--- config.mk ---
export PLATFORM = ihp-sg13g2
export DESIGN_NAME = clfsr_keygen
export DESIGN_NICKNAME = d
export VERILOG_FILES = /design/src/rtl/clfsr_pkg.sv /design/src/rtl/clfsr_lfsr16.sv /design/src/rtl/clfsr_keygen.sv
export SDC_FILE = /design/constraint.sdc
export NUM_CORES = 1
export LEC_CHECK = 0
export ABC_AREA = 0
export BUFFER_PORTS_ARGS = -buffer_cell sg13g2_buf_4
export CORE_MARGIN = 20
export CORE_UTILIZATION = 45
export CTS_CLUSTER_DIAMETER = 100
export DETAILED_ROUTE_END_ITERATION = 12
export GPL_ROUTABILITY_DRIVEN = 0
export HOLD_SLACK_MARGIN = 0.02
export PLACE_DENSITY = 0.8
export SLEW_MARGIN = 20
export SYNTH_ARGS = -nofsm -noshare
export SYNTH_HDL_FRONTEND = slang
export SYNTH_SLANG_ARGS = --single-unit
--- constraint.sdc ---
create_clock -name clk -period 1.5 [get_ports clk]
set_input_delay 0.3 -clock clk [delete_from_list [all_inputs] [get_ports clk]]
set_output_delay 0.3 -clock clk [all_outputs]
set_load 0.02 [all_outputs]
--- src/rtl/clfsr_pkg.sv ---
// Shared types and constants for the chaos-LFSR key generator.
package clfsr_pkg;

  typedef enum logic [1:0] {
    IDLE   = 2'd0,
    WARMUP = 2'd1,
    RUN    = 2'd2
  } state_t;

  localparam logic [15:0] LFSR_MASK    = 16'hB400;
  localparam logic [15:0] SEED_DEFAULT = 16'hACE1;
  localparam logic [15:0] X_DEFAULT    = 16'h0001;

  // Chaos state is Q0.16, r is Q2.14, product x*(1-x) is 33 bits wide
  localparam int X_W    = 16;
  localparam int R_W    = 16;
  localparam int R_FRAC = 14;
  localparam int P_W    = 2*X_W + 1;
  localparam int CNT_W  = 8;

  function automatic logic [15:0] lfsr_seed(input logic [15:0] s);
    return (s == '0) ? SEED_DEFAULT : s;
  endfunction

endpackage

--- src/rtl/clfsr_lfsr16.sv ---
// One Galois right-shift step of a 16-bit LFSR, optional XOR mix-in, and
// a guard that keeps the register out of the all-zero lock-up state.
module clfsr_lfsr16
  import clfsr_pkg::*;
(
  input  logic [15:0] cur,
  input  logic [15:0] mix,
  output logic [15:0] nxt
);

  logic [15:0] stepped;
  logic [15:0] mixed;

  always_comb begin
    stepped = (cur >> 1) ^ (cur[0] ? LFSR_MASK : 16'h0000);
    mixed   = stepped ^ mix;
    nxt     = (mixed == '0) ? SEED_DEFAULT : mixed;
  end

endmodule

--- src/rtl/clfsr_keygen.sv ---
// Key-byte generator: three Galois LFSRs, optionally mixed with a logistic map.
// Define CLFSR_CHAOS_EN to build the chaos map, perturbation and output mixing.
module clfsr_keygen
  import clfsr_pkg::*;
#(
  parameter int          WARMUP_CYCLES  = 64,
  parameter int          PERTURB_PERIOD = 16,
  parameter logic [15:0] R_COEF         = 16'hF8F5
) (
  input  logic        clk,
  input  logic        rst,
  input  logic        seed_valid,
  input  logic [15:0] seed_r,
  input  logic [15:0] seed_g,
  input  logic [15:0] seed_b,
  input  logic [15:0] seed_x,
  input  logic        advance,
  output logic        Key_ready,
  output logic [7:0]  R_random,
  output logic [7:0]  G_random,
  output logic [7:0]  B_random
);

  localparam logic [CNT_W-1:0] WARM_LAST = CNT_W'(WARMUP_CYCLES - 1);

  state_t               state, state_nxt;
  logic                 step;
  logic [CNT_W-1:0]     warm_cnt;
  logic [2:0][15:0]     seed;
  logic [2:0][15:0]     lfsr;
  logic [2:0][15:0]     lfsr_nxt;
  logic [15:0]          mix;

  assign seed = {seed_b, seed_g, seed_r};

  // FSM: state register
  always_ff @(posedge clk or posedge rst) begin
    if (rst) state <= IDLE;
    else     state <= state_nxt;
  end

  // FSM: next state; a seed strobe restarts from any state
  always_comb begin
    state_nxt = state;
    if (seed_valid) begin
      state_nxt = WARMUP;
    end else begin
      case (state)
        WARMUP:  if (warm_cnt == WARM_LAST) state_nxt = RUN;
        default: state_nxt = state;
      endcase
    end
  end

  // FSM: outputs
  always_comb begin
    Key_ready = (state == RUN);
    step      = !seed_valid && ((state == WARMUP) || (state == RUN && advance));
  end

  for (genvar i = 0; i < 3; i++) begin : g_ch
    clfsr_lfsr16 u_lfsr (
      .cur (lfsr[i]),
      .mix (mix),
      .nxt (lfsr_nxt[i])
    );
  end

  always_ff @(posedge clk or posedge rst) begin
    if (rst) begin
      lfsr     <= {3{SEED_DEFAULT}};
      warm_cnt <= '0;
    end else if (seed_valid) begin
      for (int i = 0; i < 3; i++) lfsr[i] <= lfsr_seed(seed[i]);
      warm_cnt <= '0;
    end else if (step) begin
      lfsr <= lfsr_nxt;
      if (state == WARMUP) warm_cnt <= warm_cnt + 1'b1;
    end
  end

`ifdef CLFSR_CHAOS_EN
  localparam logic [CNT_W-1:0] PERT_LAST = CNT_W'(PERTURB_PERIOD - 1);

  logic [X_W-1:0]   x;
  logic [X_W-1:0]   x_step;
  logic [X_W-1:0]   x_nxt;
  logic [P_W-1:0]   p;
  logic [2*R_W-1:0] t;
  logic [CNT_W-1:0] pert_cnt;
  logic             perturb;
  logic             unused_bits;

  // x_next = r * x * (1 - x), realigned from Q2.14 * Q0.16 back to Q0.16
  always_comb begin
    p       = {17'd0, x} * (33'h1_0000 - {17'd0, x});
    t       = {16'd0, R_COEF} * {16'd0, p[31:16]};
    x_step  = t[R_FRAC+X_W-1:R_FRAC];
    x_nxt   = (x_step == '0) ? X_DEFAULT : x_step;
    perturb = (state == RUN) && step && (pert_cnt == PERT_LAST);
    mix     = perturb ? x : 16'h0000;
  end

  assign unused_bits = ^{p[32], p[15:0], t[31:30], t[13:0]};

  always_ff @(posedge clk or posedge rst) begin
    if (rst) begin
      x        <= X_DEFAULT;
      pert_cnt <= '0;
    end else if (seed_valid) begin
      x        <= (seed_x == '0) ? X_DEFAULT : seed_x;
      pert_cnt <= '0;
    end else if (step) begin
      x <= x_nxt;
      if (state == RUN) pert_cnt <= perturb ? '0 : pert_cnt + 1'b1;
    end
  end

  always_comb begin
    R_random = lfsr[0][7:0] ^ x[15:8];
    G_random = lfsr[1][7:0] ^ x[7:0];
    B_random = lfsr[2][7:0] ^ x[15:8] ^ x[7:0];
  end
`else
  logic unused_seed_x;

  assign unused_seed_x = ^seed_x;
  assign mix           = 16'h0000;

  always_comb begin
    R_random = lfsr[0][7:0];
    G_random = lfsr[1][7:0];
    B_random = lfsr[2][7:0];
  end
`endif

endmodule
Word level (Yosys, flattened, before mapping). Cells that the tools add are included.

Register bits: 58. Latch bits: 0. RAM bits: 0. Bits in read-only memories: 0. Input port bits: 68. Output and inout bits: 25. Word-level logic and storage cells: 44. Memories kept: 0.

Add/sub/neg operators: 1. Multipliers: 0. Divide/modulo/power cells: 0. $lt $le $gt $ge: 0. Eq/ne operators: 3. Shifts and indexed selects: 0. Multiplexer cells: 17. Bitwise operators: 3. Reductions and logical operators: 15.

Operator list (count): 16-bit two-way mux (9); 16-bit zero test (6); 48-bit two-way mux (2); 15-bit by 16-bit bitwise XOR with 16-bit output (3); 8-bit two-way mux (3); 8-bit by 1-bit adder with 8-bit output (second input constant) (1); 8-bit by 6-bit equality test with 1-bit output (second input constant) (1); 2-bit two-way mux (3); 2-bit nonzero test (3); 2-bit AND reduction (2); 2-bit by 1-bit equality test with 1-bit output (second input constant) (1); 2-bit equality test (second input constant) (1); 1-bit logical AND (2); 1-bit zero test (1); 1-bit logical OR (1).

Longest topological paths before layout. Gate-level depths: netlist (run 1).

Depth after elaboration: 6. Gate-level depth with buffers: 7. Mapped depth without buffers: 4.

Cells and area by module. From an unflattened synthesis (run 1), not the netlist that was laid out.

Cells, all modules: 463. Area total of the unflattened synthesis: 6885.6 um^2.

Modules (own cells, without submodules): clfsr_keygen (instances 1, cells an instance 346, area each 5552.1 um^2, sequential area each 2841.4 um^2); clfsr_lfsr16 (instances 3, cells an instance 39, area each 444.5 um^2, sequential area each 0.0 um^2).

Least setup slack after synthesis (run 1). Ideal clock, no wire load.

Path kind: input port to flip-flop. From: in seed_valid. To: reg lfsr (netlist bit B_random[0]). Library setup time: 0.127 ns. Arrival: 0.856 ns. Required time: 1.373 ns. Path slack: 0.517 ns. Cell stages on the path: 7. Buffers on the path: 3. Cell sequence: buf_4 -> inv_1 -> and3_1 -> buf_2 -> buf_4 -> a22oi_1 -> o21ai_1.

Longest elaborated chain between the ends: 3. Elaborated cells on any way between the ends: 4. Those cells by class: 1 x mux; 3 x reduce/logical.

Ends and longest elaborated chain: start: declaration (line clfsr_keygen.sv:12) `input logic seed_valid,`; 1-bit zero test (line clfsr_keygen.sv:58) `step = !seed_valid && ((state == WARMUP) || (state == RUN && advance));`; 1-bit logical AND (line clfsr_keygen.sv:58); 2-bit nonzero test (no line); end signal: assignment (line clfsr_keygen.sv:71) `lfsr <= {3{SEED_DEFAULT}};`; end signal: assignment (line clfsr_keygen.sv:77) `lfsr <= lfsr_nxt;`; end: declaration (line clfsr_keygen.sv:30) `logic [2:0][15:0] lfsr;`.

Parallel ways exist; a longest one is shown, timed or not. A chain may end at the register's enable or synchronous reset.

Worst setup path after layout (run 1).
From: reg lfsr (netlist bit G_random[0]). To: reg lfsr[29] (netlist bit).

Longest elaborated chain between the ends: 6.

Ends and longest elaborated chain: 16-bit two-way mux * (line clfsr_lfsr16.sv:15) `stepped = (cur >> 1) ^ (cur[0] ? LFSR_MASK : 16'h0000);`; 15-bit by 16-bit bitwise XOR with 16-bit output * (line clfsr_lfsr16.sv:15); 16-bit zero test (line clfsr_lfsr16.sv:17) `nxt = (mixed == '0) ? SEED_DEFAULT : mixed;`; 16-bit two-way mux * (line clfsr_lfsr16.sv:17); 48-bit two-way mux * (line clfsr_keygen.sv:76) `end else if (step) begin`; 48-bit two-way mux * (line clfsr_keygen.sv:73) `end else if (seed_valid) begin`.

Mark *: on every way between the ends. The rest lies on a longest branch, timed or not. The select of a mux whose other input is x is not followed.

==> flow_metrics.py, run 1 <==
metrics = {
    "run_status": {
        "run_status": "complete, but fails checks",
        "failing_checks": "max-fanout violations",
    },
    "die": {
        "fp.coreArea_mm2": 0.0124,
        "io_pins": 93,
        "die_height_um": 154,
        "floorplan.initialDensity_pct": 46.9,
        "die_area_mm2": 0.0236,
        "taps": 0,
        "floorplan.die.width_um": 154,
        "floorplan.rows": 29,
    },
    "global_routing": {
        "antenna_found_initial": 0,
        "first_pass_grt_wire_length_um": 19500,
        "grt_start_max_net_pins": 17,
        "grt_remaining_overflow": 0,
        "gr-usage-all-layers_pct": 7.25,
        "grt_pass1_vias": 3005,
    },
    "detailed_routing": {
        "dr.pass1.iters": 4,
        "remaining_drc_errors": 0,
        "metal4_length_um": 421,
        "first_iter_violations": 233,
        "metal3_wirelength_um": 5260,
        "wire_per_inst_um": 25.3,
        "finalWirelength_um": 12200,
        "dr_total_vias": 2909,
        "via_count_normalized_by_instance_count": 6.06,
        "drt.antenna.violating_nets": 0,
        "metal2Wirelength_um": 6470,
    },
    "finish": {
        "final_core_utilization_pct": 58.6,
        "final-instance-count-excl-fill": 480,
        "layout-drive-gt1-share_pct": 21.5,
        "fin_nets": 544,
        "area.growth.synth_to_final_pct": 25.0,
        "ff_latch_area_mm2": 0.00284,
        "diodes": 0,
        "multi_input_area_mm2": 0.00244,
        "n_fill_cell": 678,
    },
    "timing": {
        "worst_tran_pin_value_ns": 0.473,
        "grt_setup_unrepaired": "no",
        "drv_fanout": 1,
        "finalHoldViolCount": 0,
        "worst_slew_margin_rel_pct": 81.1,
        "final.setup.worst_slack_ns": 0.242,
        "final-setup-viol-count": 0,
        "final.setup_skew_ns": 0.00338,
        "totalNegativeSetupSlack_ns": 0,
        "count_of_final_max_slew_check_failures": 0,
        "min_period_over_period_pct": 83.9,
        "top_achievable_clock_speed_mhz": 795,
        "final.min_clock_period_ns": 1.26,
    },
    "pwr": {
        "power.share.switching_pct": 18.7,
        "cell_internal_pwr_w": 0.00326,
        "combinational_power_share_pct": 10.8,
        "ir_worst_vdd_v": 0.00698,
        "p_leak_nw": 369,
        "power_frac_seq_pct": 57.5,
        "clock_network_fraction_of_design_power_pct": 31.7,
        "pwr_cell_area_mw_per_mm2": 551,
        "total_switching_power_w": 0.000749,
    },
    "setup_path": {
        "path_common_cell": "sg13g2_o21ai_1",
        "crit_path_top_delay_cell": "sg13g2_o21ai_1",
        "path_class": "flip-flop to flip-flop",
        "required_ns": 1.69,
        "cp_max_fo": 8,
        "setup.worst_path.start_class": "flip-flop",
        "crit_family": "compound AO/OA/AOI/OAI gates",
        "crit_arrival_ns": 1.45,
        "critical_path_buf_inv_count": 1,
        "cp_cell_sequence": "inv_1 > or4_1 > o21ai_1 > o21ai_1",
        "timing.critical_path.to_type": "flip-flop",
        "worst_path_largest_cell_delay_ns": 0.39,
    },
    "synth": {
        "synth_top_area_cell": "sg13g2_dfrbpq_1",
        "synth.yosys.seq_area_share_pct": 48.8,
        "synth_nets": 455,
        "synthesis.instances": 387,
        "synth_area_per_cell_um2": 15.0,
        "synth_top_cells_by_area": "sg13g2_dfrbpq_1 49%, sg13g2_o21ai_1 7.0%, sg13g2_nor2_1 6.9%",
        "synth-seq-cells": 58,
        "postSynth.topFlopCell": "sg13g2_dfrbpq_1",
        "yosys_warnings": 1,
        "yosys.area.top_type_share_pct": 48.8,
        "synthesis.area_mm2": 0.00582,
        "synth_commonest_cells": "58 x sg13g2_dfrbpq_1, 55 x sg13g2_nor2_1, 45 x sg13g2_o21ai_1",
        "yosysMostFrequentCell": "sg13g2_dfrbpq_1",
        "yosysUniqueCellTypes": 27,
    },
    "place": {
        "place.port_buffers": 76,
        "post-place-ws_ns": 0.169,
        "placed_cells_incl_taps": 457,
        "place_hpwl_um": 9820,
    },
    "clock_tree": {
        "cts_tree": "built",
        "cts_max_path_buffers": 2,
        "clk_pin_slew_worst_paths_ns": 0.03,
        "clock_sink_count": 58,
        "cts_resized": 0,
        "postCtsSetupBuffers": 0,
        "h-tree-depth": 4,
        "root_buffer_cell": "sg13g2_buf_4",
        "ctsHoldBuffers": 0,
        "clk-insertion-delay-late_ns": 0.33,
        "cts_made_buffers": 17,
    },
    "hold_path": {
        "holdCritPathClass": "primary input to flip-flop",
    },
    "flow_run": {
        "cap_viol_max_count": 0,
    },
}
## logic make-up after synthesis
kind of cell              Yosys count  share of synthesized area [%]
AOI/OAI and AO/OA                  99                           16.3
xor gates and xnor gates           17                           4.24
DFF                                58                           48.8
buffers and inverters              71                           9.32
and+or+nand+nor                   139                           20.4
muxes                               3                          0.935
## layout make-up
| class | count | area share (%) |
|---|---|---|
| multi-input combinational | 258 | 33.5 |
| clock inverter | 6 | 0.449 |
| clock buffer | 17 | 5.39 |
| sequential | 58 | 39.1 |
| inverter | 22 | 1.67 |
| timing repair buffer | 119 | 19.9 |
## power by group through the flow
stage	clock network [W]	logic, W	registers, W
after CTS	0.00129	0.000436	0.00231
after global routing	0.00136	0.000473	0.00232
after detailed placement	0	0.000432	0.00232
after floorplan	0	0.000254	0.00229
final	0.00127	0.000431	0.00231
after global placement	0	0.000424	0.00232
## flip-flops by register name, indices dropped and copies added (netlist names)
register / flops
lfsr: 24
warm_cnt: 8
B_random: 8
G_random: 8
state: 2
R_random: 8
## metal layers
| metal | vias to the layer above | share of wire (%) | GRT usage [%] |
|---|---|---|---|
| Metal1 | 1536 | - | - |
| Metal2 | 1300 | 53 | 18.7 |
| Metal3 | 73 | 43 | 11.2 |
| Metal4 | 0 | 3.5 | 0 |
| Metal5 | - | 0 | 0 |
## metrics by stage
step                total power (W)  cell area [µm²]  hold slack [ns]
CTS                         0.00403             7280            0.187
global placement            0.00274             6850            0.270
finish                      0.00401             7280            0.195
detailed placement          0.00276             6850            0.285
global route                0.00415             7280            0.190
floorplan                   0.00255             5820            0.258
## tightest hold or removal path, cell delays in order
cell            delay, ns
sg13g2_buf_4         0.06
sg13g2_a21oi_1       0.07
sg13g2_a21oi_1       0.06
## placed cells by master, fill, tap and decap left out
master | Yosys | layout
sg13g2_buf_4 | 8 | 78
sg13g2_dfrbpq_1 | 58 | 58
sg13g2_nor2_1 | 55 | 55
sg13g2_o21ai_1 | 45 | 45
sg13g2_buf_1 | 36 | 35
sg13g2_a21oi_1 | 28 | 28
sg13g2_inv_1 | 22 | 27
sg13g2_nand2_1 | 26 | 26
sg13g2_a22oi_1 | 24 | 24
sg13g2_buf_8 | 0 | 17
sg13g2_nor4_1 | 16 | 16
sg13g2_and2_1 | 14 | 14
sg13g2_xnor2_1 | 13 | 13
sg13g2_nand4_1 | 7 | 7
sg13g2_buf_2 | 5 | 6
sg13g2_nand2b_1 | 4 | 4
sg13g2_xor2_1 | 4 | 4
sg13g2_nand3b_1 | 3 | 3
sg13g2_nand3_1 | 3 | 3
sg13g2_nor3_1 | 3 | 3
sg13g2_mux2_1 | 3 | 3
sg13g2_or2_1 | 2 | 2
sg13g2_and4_1 | 2 | 2
sg13g2_nor2b_1 | 2 | 2
sg13g2_a21oi_2 | 1 | 1
sg13g2_and3_1 | 1 | 1
sg13g2_or4_1 | 1 | 1
sg13g2_a21o_1 | 1 | 1
sg13g2_inv_2 | 0 | 1
## final timing paths
path,from,end,slack [ns],depth (start not counted)
setup / recovery,G_random[0]$_DFFE_PP1P_,lfsr[29]$_DFFE_PP1P_,0.24,4
max in group asynchronous,rst,lfsr[11]$_DFFE_PP1P_,0.86,4
setup reg to reg,G_random[0]$_DFFE_PP1P_,lfsr[29]$_DFFE_PP1P_,0.24,4
min in group asynchronous,rst,B_random[7]$_DFFE_PP1P_,0.33,3
hold reg to reg,lfsr[28]$_DFFE_PP0P_,lfsr[27]$_DFFE_PP1P_,0.28,1
hold / removal,seed_g[14],lfsr[30]$_DFFE_PP0P_,0.20,3
Power figures use the tool's default switching activity.
==> inputs of run 2 (changes only) <==
--- a/config.mk
+++ b/config.mk
@@ -5,7 +5,7 @@
 export SDC_FILE = /design/constraint.sdc
 export NUM_CORES = 1
 export LEC_CHECK = 0
-export ABC_AREA = 0
+export ABC_AREA = 1
 export BUFFER_PORTS_ARGS = -buffer_cell sg13g2_buf_4
 export CORE_MARGIN = 20
 export CORE_UTILIZATION = 45
@@ -13,7 +13,7 @@
 export DETAILED_ROUTE_END_ITERATION = 12
 export GPL_ROUTABILITY_DRIVEN = 0
 export HOLD_SLACK_MARGIN = 0.02
-export PLACE_DENSITY = 0.8
+export PLACE_DENSITY = 0.78
 export SLEW_MARGIN = 20
 export SYNTH_ARGS = -nofsm -noshare
 export SYNTH_HDL_FRONTEND = slang
==> constraint.sdc (replaced) <==
create_clock -name clk -period 1 [get_ports clk]
set_input_delay 0.2 -clock clk [delete_from_list [all_inputs] [get_ports clk]]
set_output_delay 0.2 -clock clk [all_outputs]
set_load 0.02 [all_outputs]
==> run 2 against run 1 <==
  * The flow still finishes with violations (max-fanout violations)
  * Fmax increased by 31%
  * Critical path depth increased by 5
  * Clock power increased by 48%
  * Clock-buffer cell count unchanged
  * Area after synthesis increased by 17%
  * Worst hold slack got worse by 0.070 ns
  * Power increased by 55%
  * Synthesized cell count increased by 44%
  * Register-to-register slack got worse by 0.20 ns
  * Clock skew decreased by 0.00061 ns
  * Sequential share of layout area decreased by 6.8 points
  * Wire length increased by 12%
  * Largest power group unchanged
  * Highest routed layer unchanged
==> flow_metrics.py, run 2 <==
metrics = {
    "run_status": {
        "run_status": "complete, but fails checks",
        "failing_checks": "max-fanout violations",
    },
    "synth": {
        "post_synthesis_compound_gate_area_fraction_pct": 7.07,
        "synth_comb_area_leader": "simple AND/OR/NAND/NOR gates",
        "synth-seq-cells": 58,
        "synth_area_per_cell_um2": 12.2,
        "yosys_warnings": 1,
        "postSynth.topFlopCell": "sg13g2_dfrbpq_1",
        "yosysUniqueCellTypes": 24,
        "yosys.area.top_type_share_pct": 41.8,
        "yosys-mux-area-fraction_pct": 0.801,
        "synth_nets": 626,
        "synth_top_area_cell": "sg13g2_dfrbpq_1",
        "yosysMostFrequentCell": "sg13g2_nand2_1",
        "yosys.area_share.xor_xnor_pct": 1.92,
        "post_synthesis_share_of_cell_area_spent_on_and_or_nand_and_nor_gates_pct": 35.8,
        "synthesis.instances": 558,
        "synth.yosys.seq_area_share_pct": 41.8,
        "synthesis.area_mm2": 0.00680,
        "synth_top_cells_by_area": "sg13g2_dfrbpq_1 42%, sg13g2_nand2_1 16%, sg13g2_nor2_1 8.0%",
        "synth_commonest_cells": "150 x sg13g2_nand2_1, 75 x sg13g2_nor2_1, 74 x sg13g2_inv_1",
    },
    "pwr": {
        "power.share.switching_pct": 19.2,
        "power_frac_seq_pct": 55.3,
        "total_switching_power_w": 0.00119,
        "ir_worst_vdd_v": 0.0146,
        "combinational_power_share_pct": 14.6,
        "cell_internal_pwr_w": 0.00503,
        "clock_network_fraction_of_design_power_pct": 30.1,
        "p_leak_nw": 408,
        "pwr_cell_area_mw_per_mm2": 701,
    },
    "global_routing": {
        "grt_pass1_vias": 3441,
        "gr-usage-all-layers_pct": 7.06,
        "antenna_found_initial": 0,
        "first_pass_grt_wire_length_um": 21400,
        "grt_remaining_overflow": 0,
        "grt_start_max_net_pins": 17,
    },
    "setup_path": {
        "cp_cell_sequence": "inv_2 > nor2_2 > nand2_2 > nor3_2 > inv_2 > nor2b_2 > nand3_1 > nand2_1 > nand2_2",
        "critical_path_buf_inv_count": 2,
        "required_ns": 1.21,
        "setup.worst_path.start_class": "flip-flop",
        "path_class": "flip-flop to flip-flop",
        "worst_path_largest_cell_delay_ns": 0.20,
        "crit_arrival_ns": 1.17,
        "crit_path_top_delay_cell": "sg13g2_dfrbpq_2",
        "crit_family": "simple AND/OR/NAND/NOR gates",
        "timing.critical_path.to_type": "flip-flop",
        "cp_max_fo": 4,
    },
    "finish": {
        "largest_reg_flops": 24,
        "final-instance-count-excl-fill": 672,
        "area.growth.synth_to_final_pct": 30.7,
        "diodes": 0,
        "n_fill_cell": 770,
        "design_area_mm2": 0.00888,
        "max_flop_register": "lfsr",
        "layout_commonest_cell": "sg13g2_nand2_1",
        "ff_latch_area_mm2": 0.00286,
        "layout_common_cells": "139 x sg13g2_nand2_1, 81 x sg13g2_buf_4, 74 x sg13g2_inv_1",
        "multi_input_area_mm2": 0.00318,
        "fin_nets": 736,
        "layout-drive-gt1-share_pct": 26.8,
    },
    "timing": {
        "final-setup-viol-count": 0,
        "worst_slew_margin_rel_pct": 91.3,
        "worst_tran_pin_value_ns": 0.218,
        "totalNegativeSetupSlack_ns": 0,
        "grt_setup_unrepaired": "yes",
        "top_achievable_clock_speed_mhz": 1040,
        "drv_fanout": 1,
        "final.min_clock_period_ns": 0.960,
        "final.setup_skew_ns": 0.00277,
        "finalHoldWorstSlack_ns": 0.126,
        "finalHoldViolCount": 0,
        "count_of_final_max_slew_check_failures": 0,
        "min_period_over_period_pct": 96.0,
    },
    "detailed_routing": {
        "dr.pass1.iters": 4,
        "dr_total_vias": 3578,
        "finalWirelength_um": 13600,
        "drt.antenna.violating_nets": 0,
        "via_count_normalized_by_instance_count": 5.32,
        "first_iter_violations": 198,
        "wire_per_inst_um": 20.2,
        "remaining_drc_errors": 0,
    },
    "die": {
        "floorplan.initialDensity_pct": 47.4,
        "die_area_mm2": 0.0265,
        "die_height_um": 163,
        "floorplan.die.width_um": 163,
        "taps": 0,
        "fp.coreArea_mm2": 0.0143,
        "io_pins": 93,
        "floorplan.rows": 31,
    },
    "clock_tree": {
        "clk-insertion-delay-late_ns": 0.33,
        "h-tree-depth": 4,
        "clock_sink_count": 58,
        "cts_tree": "built",
        "root_buffer_cell": "sg13g2_buf_4",
        "clk_pin_slew_worst_paths_ns": 0.03,
        "cts_made_buffers": 17,
        "ctsHoldBuffers": 0,
        "cts_max_path_buffers": 2,
    },
    "place": {
        "place.port_buffers": 76,
        "place_hpwl_um": 10600,
        "area_of_placed_instances_mm2": 0.00820,
        "placed_cells_incl_taps": 640,
    },
    "hold_path": {
        "holdCritPathClass": "primary input to flip-flop",
    },
    "flow_run": {
        "cap_viol_max_count": 0,
    },
}
-- run 2: final cells by class --
type,count,share of cell area [%]
inverter,77,5.02
clock buffer,17,4.41
clock inverter,6,0.368
sequential,58,32.3
multi-input combinational,375,35.8
timing repair buffer,139,22.1
-- run 2: repair_timing --
item / CTS / global route
hold endpoints to repair: 0 / 0
setup buffers: 0 / 10
endpoints found under the setup margin: 17 / 42
gates resized for setup: 4 / 46
pin swaps: 0 / 10
-- run 2: per-stage QoR --
step | worst slack, ns | total power, W | utilization, %
floorplan | 0.00626 | 0.00392 | -
global placement | -0.000873 | 0.00427 | 57.2
detailed placement | -0.0391 | 0.00430 | 57.2
CTS | 0.00290 | 0.00620 | 60.2
global route | -0.0531 | 0.00649 | 61.9
finish | 0.0395 | 0.00622 | 61.9
-- run 2: kinds of logic (layout without fill, tap and decap cells) --
logic type,after synthesis,after routing
XOR/XNOR,9,9
AND/OR/NAND/NOR,310,310
AO/OA/AOI/OAI,53,53
multiplexers,3,3
flip-flops,58,58
buffers and inverters,125,239
-- run 2: final timing paths --
| kind | from | end | cells after the start | slack, ns |
|---|---|---|---|---|
| worst max-delay path | state[0]$_DFFE_PP0P_ | state[0]$_DFFE_PP0P_ | 9 | 0.04 |
| max in group asynchronous | rst | warm_cnt[3]$_DFFE_PP0P_ | 3 | 0.56 |
| worst min register to register | lfsr[47]$_DFFE_PP1P_ | lfsr[47]$_DFFE_PP1P_ | 2 | 0.31 |
| worst max register to register | state[0]$_DFFE_PP0P_ | state[0]$_DFFE_PP0P_ | 9 | 0.04 |
| min in group asynchronous | rst | G_random[0]$_DFFE_PP1P_ | 2 | 0.16 |
| worst min-delay path | seed_g[4] | G_random[4]$_DFFE_PP0P_ | 5 | 0.13 |
-- run 2: power by group through the flow --
| stage | clock network [W] | registers (W) | logic [W] |
|---|---|---|---|
| after CTS | 0.00192 | 0.00343 | 0.000853 |
| final | 0.00188 | 0.00344 | 0.000906 |
| after global routing | 0.00204 | 0.00346 | 0.000999 |
| after detailed placement | 0 | 0.00345 | 0.000846 |
| after global placement | 0 | 0.00345 | 0.000827 |
| after floorplan | 0 | 0.00341 | 0.000512 |
-- run 2: worst reg2reg max path: cells and delay by family, from the launching register on --
family,cells,stage delay (ns)
DFF,1,0.20
buffers and inverters,2,0.08
and+or+nand+nor,7,0.57
-- run 2: layer usage --
metal   GRT usage (%)  part of all wire [%]  up-vias  wire length (µm)
Metal2           18.5                    55     1543              7510
Metal1              -                     -     1950                 -
Metal4              0                   3.4        0               467
Metal5              0                     0        -                 0
Metal3           10.6                    41       85              5610
==> inputs of run 3 (changes only) <==
--- a/config.mk
+++ b/config.mk
@@ -13,7 +13,7 @@
 export DETAILED_ROUTE_END_ITERATION = 12
 export GPL_ROUTABILITY_DRIVEN = 0
 export HOLD_SLACK_MARGIN = 0.02
-export PLACE_DENSITY = 0.78
+export PLACE_DENSITY = 0.75
 export SLEW_MARGIN = 20
 export SYNTH_ARGS = -nofsm -noshare
 export SYNTH_HDL_FRONTEND = slang
==> constraint.sdc (replaced) <==
create_clock -name clk -period 0.97 [get_ports clk]
set_input_delay 0.194 -clock clk [delete_from_list [all_inputs] [get_ports clk]]
set_output_delay 0.194 -clock clk [all_outputs]
set_load 0.02 [all_outputs]
==> run 3 against run 2 <==
  * The run still ends with max-fanout violations unresolved
  * Clock skew rose by 0.0011 ns
  * Clock power rose by 3%
  * Worst setup slack got worse by 0.038 ns
  * Design area rose by 2.1%
  * Core utilization rose by 1.3 points
  * Final cell count rose by 3.3%
  * Non-clock buffer count rose by 22
  * Critical path type unchanged
  * Largest cell class unchanged
==> flow_metrics.py, run 3 (synthesized netlist as in run 2, its figures left out) <==
metrics = {
    "finish": {
        "max_flop_register": "lfsr",
        "area.growth.synth_to_final_pct": 33.4,
        "fin_nets": 758,
        "largest_reg_flops": 24,
        "layout_commonest_cell": "sg13g2_nand2_1",
        "layout-drive-gt1-share_pct": 27.2,
        "layout_common_cells": "139 x sg13g2_nand2_1, 80 x sg13g2_buf_4, 72 x sg13g2_inv_1",
        "diodes": 0,
    },
    "clock_tree": {
        "cts_made_buffers": 17,
        "clk-insertion-delay-late_ns": 0.33,
        "root_buffer_cell": "sg13g2_buf_4",
        "cts_tree": "built",
        "clk_pin_slew_worst_paths_ns": 0.03,
        "cts_max_path_buffers": 2,
        "h-tree-depth": 4,
        "clock_sink_count": 58,
    },
    "pwr": {
        "ir_worst_vdd_v": 0.0116,
        "power.share.switching_pct": 19.3,
        "pwr_cell_area_mw_per_mm2": 708,
        "clock_network_fraction_of_design_power_pct": 30.2,
        "power_frac_seq_pct": 55.1,
        "total_switching_power_w": 0.00124,
        "p_leak_nw": 398,
        "cell_internal_pwr_w": 0.00518,
        "combinational_power_share_pct": 14.6,
    },
    "die": {
        "floorplan.rows": 31,
        "die_height_um": 163,
        "io_pins": 93,
        "fp.coreArea_mm2": 0.0143,
        "floorplan.initialDensity_pct": 47.4,
        "floorplan.die.width_um": 163,
        "taps": 0,
        "die_area_mm2": 0.0265,
    },
    "timing": {
        "grt_setup_unrepaired": "yes",
        "worst_tran_pin_value_ns": 0.229,
        "finalHoldViolCount": 0,
        "finalHoldWorstSlack_ns": 0.118,
        "final-setup-viol-count": 0,
        "top_achievable_clock_speed_mhz": 1030,
        "final.min_clock_period_ns": 0.969,
        "final.setup.worst_slack_ns": 0.00112,
        "final.setup_skew_ns": 0.00383,
        "count_of_final_max_slew_check_failures": 0,
        "drv_fanout": 1,
        "worst_slew_margin_rel_pct": 90.9,
        "min_period_over_period_pct": 99.9,
    },
    "detailed_routing": {
        "metal2Wirelength_um": 7680,
        "first_iter_violations": 163,
        "via_count_normalized_by_instance_count": 5.26,
        "drt.antenna.violating_nets": 0,
        "metal3_wirelength_um": 5690,
        "remaining_drc_errors": 0,
        "metal4_length_um": 386,
        "dr.pass1.iters": 4,
        "wire_per_inst_um": 19.9,
        "finalWirelength_um": 13800,
        "dr_total_vias": 3649,
    },
    "global_routing": {
        "first_pass_grt_wire_length_um": 21900,
        "grt_pass1_vias": 3641,
        "gr-usage-all-layers_pct": 7.20,
        "antenna_found_initial": 0,
        "grt_remaining_overflow": 0,
        "grt_start_max_net_pins": 17,
    },
    "flow_run": {
        "cap_viol_max_count": 0,
    },
    "setup_path": {
        "crit_arrival_ns": 1.19,
        "rr_worst_depth": 10,
        "setup.worst_path.start_class": "flip-flop",
        "path_class": "flip-flop to flip-flop",
        "required_ns": 1.19,
        "timing.critical_path.to_type": "flip-flop",
        "cp_max_fo": 8,
    },
    "run_status": {
        "run_status": "complete, but fails checks",
        "failing_checks": "max-fanout violations",
    },
    "place": {
        "post-place-ws_ns": -0.0313,
        "place.port_buffers": 76,
        "place_hpwl_um": 11100,
    },
    "hold_path": {
        "holdCritPathClass": "primary input to flip-flop",
        "min_delay_path_depth": 3,
    },
}
run 3: cell count changes in the layout (fill, tap and decap cells not counted), moves of 2 or more:
cell / change
sg13g2_buf_8: -5
sg13g2_inv_1: -2
sg13g2_buf_1: +21
sg13g2_a21oi_2: +5
sg13g2_nor3_2: +4
sg13g2_a21oi_1: -5
sg13g2_nor3_1: -4
sg13g2_buf_2: +5
run 3: power by group through the flow:
| stage | registers (W) | logic [W] | clock network, W |
|---|---|---|---|
| final | 0.00354 | 0.000940 | 0.00194 |
| after global routing | 0.00356 | 0.00104 | 0.00207 |
| after CTS | 0.00353 | 0.000881 | 0.00197 |
| after detailed placement | 0.00355 | 0.000871 | 0 |
| after global placement | 0.00354 | 0.000853 | 0 |
| after floorplan | 0.00352 | 0.000528 | 0 |
run 3: timing repair:
item / 4_1_cts / 5_1_grt
endpoints found under the hold margin: 0 / 1
gates resized for setup: 10 / 58
setup endpoints to repair: 26 / 49
pin swaps: 0 / 20
setup buffers: 0 / 13
hold buffers: 0 / 1
run 3: final timing paths:
path                                      start                       to  slack, ns
setup / recovery           state[1]$_DFFE_PP0P_  G_random[6]$_DFFE_PP1P_      0.001
hold / removal                       seed_valid  warm_cnt[5]$_DFFE_PP0P_       0.12
setup reg to reg           state[1]$_DFFE_PP0P_  G_random[6]$_DFFE_PP1P_      0.001
hold reg to reg            lfsr[45]$_DFFE_PP1P_     lfsr[45]$_DFFE_PP1P_       0.30
max in group asynchronous                   rst     lfsr[47]$_DFFE_PP1P_       0.53
min in group asynchronous                   rst     lfsr[43]$_DFFE_PP1P_       0.14
run 3: metal layers:
layer	GRT usage (%)	vias up	part of all wire, %
Metal1	-	1987	-
Metal2	18.8	1557	56
Metal3	10.9	97	41
Metal4	0.104	8	2.8
Metal5	0	-	0.25
run 3: final cells by class:
type	count	area (µm²)
Sequential cell	58	2860
Timing Repair Buffer	161	2090
Inverter	77	454
Clock inverter	6	32.7
Clock buffer	17	392
Fill cell	762	5270
Multi-Input combinational cell	375	3230
run 3: through the flow:
| step | cells | power [W] | instance area, µm² | utilization (%) | setup TNS (ns) |
|---|---|---|---|---|---|
| final | 694 | 0.00642 | 9070 | 63.2 | 0 |
| after CTS | 680 | 0.00638 | 8700 | 60.6 | -0.0594 |
| after detailed placement | 658 | 0.00442 | 8240 | 57.4 | -0.209 |
| after global placement | 658 | 0.00440 | 8240 | 57.4 | -0.0284 |
| after global routing | 694 | 0.00667 | 9070 | 63.2 | -0.902 |
| after floorplan | 558 | 0.00405 | 6800 | - | 0 |
run 3: critical path, stage by stage, from the launching register on:
cell	delay [ns]
sg13g2_dfrbpq_2	0.19
sg13g2_inv_2	0.04
sg13g2_nor2_2	0.06
sg13g2_nand2_1	0.06
sg13g2_nand2_2	0.05
sg13g2_buf_8	0.10
sg13g2_buf_16	0.08
sg13g2_buf_1	0.09
sg13g2_nand2_1	0.09
sg13g2_nor2_2	0.07
sg13g2_nor2b_1	0.03
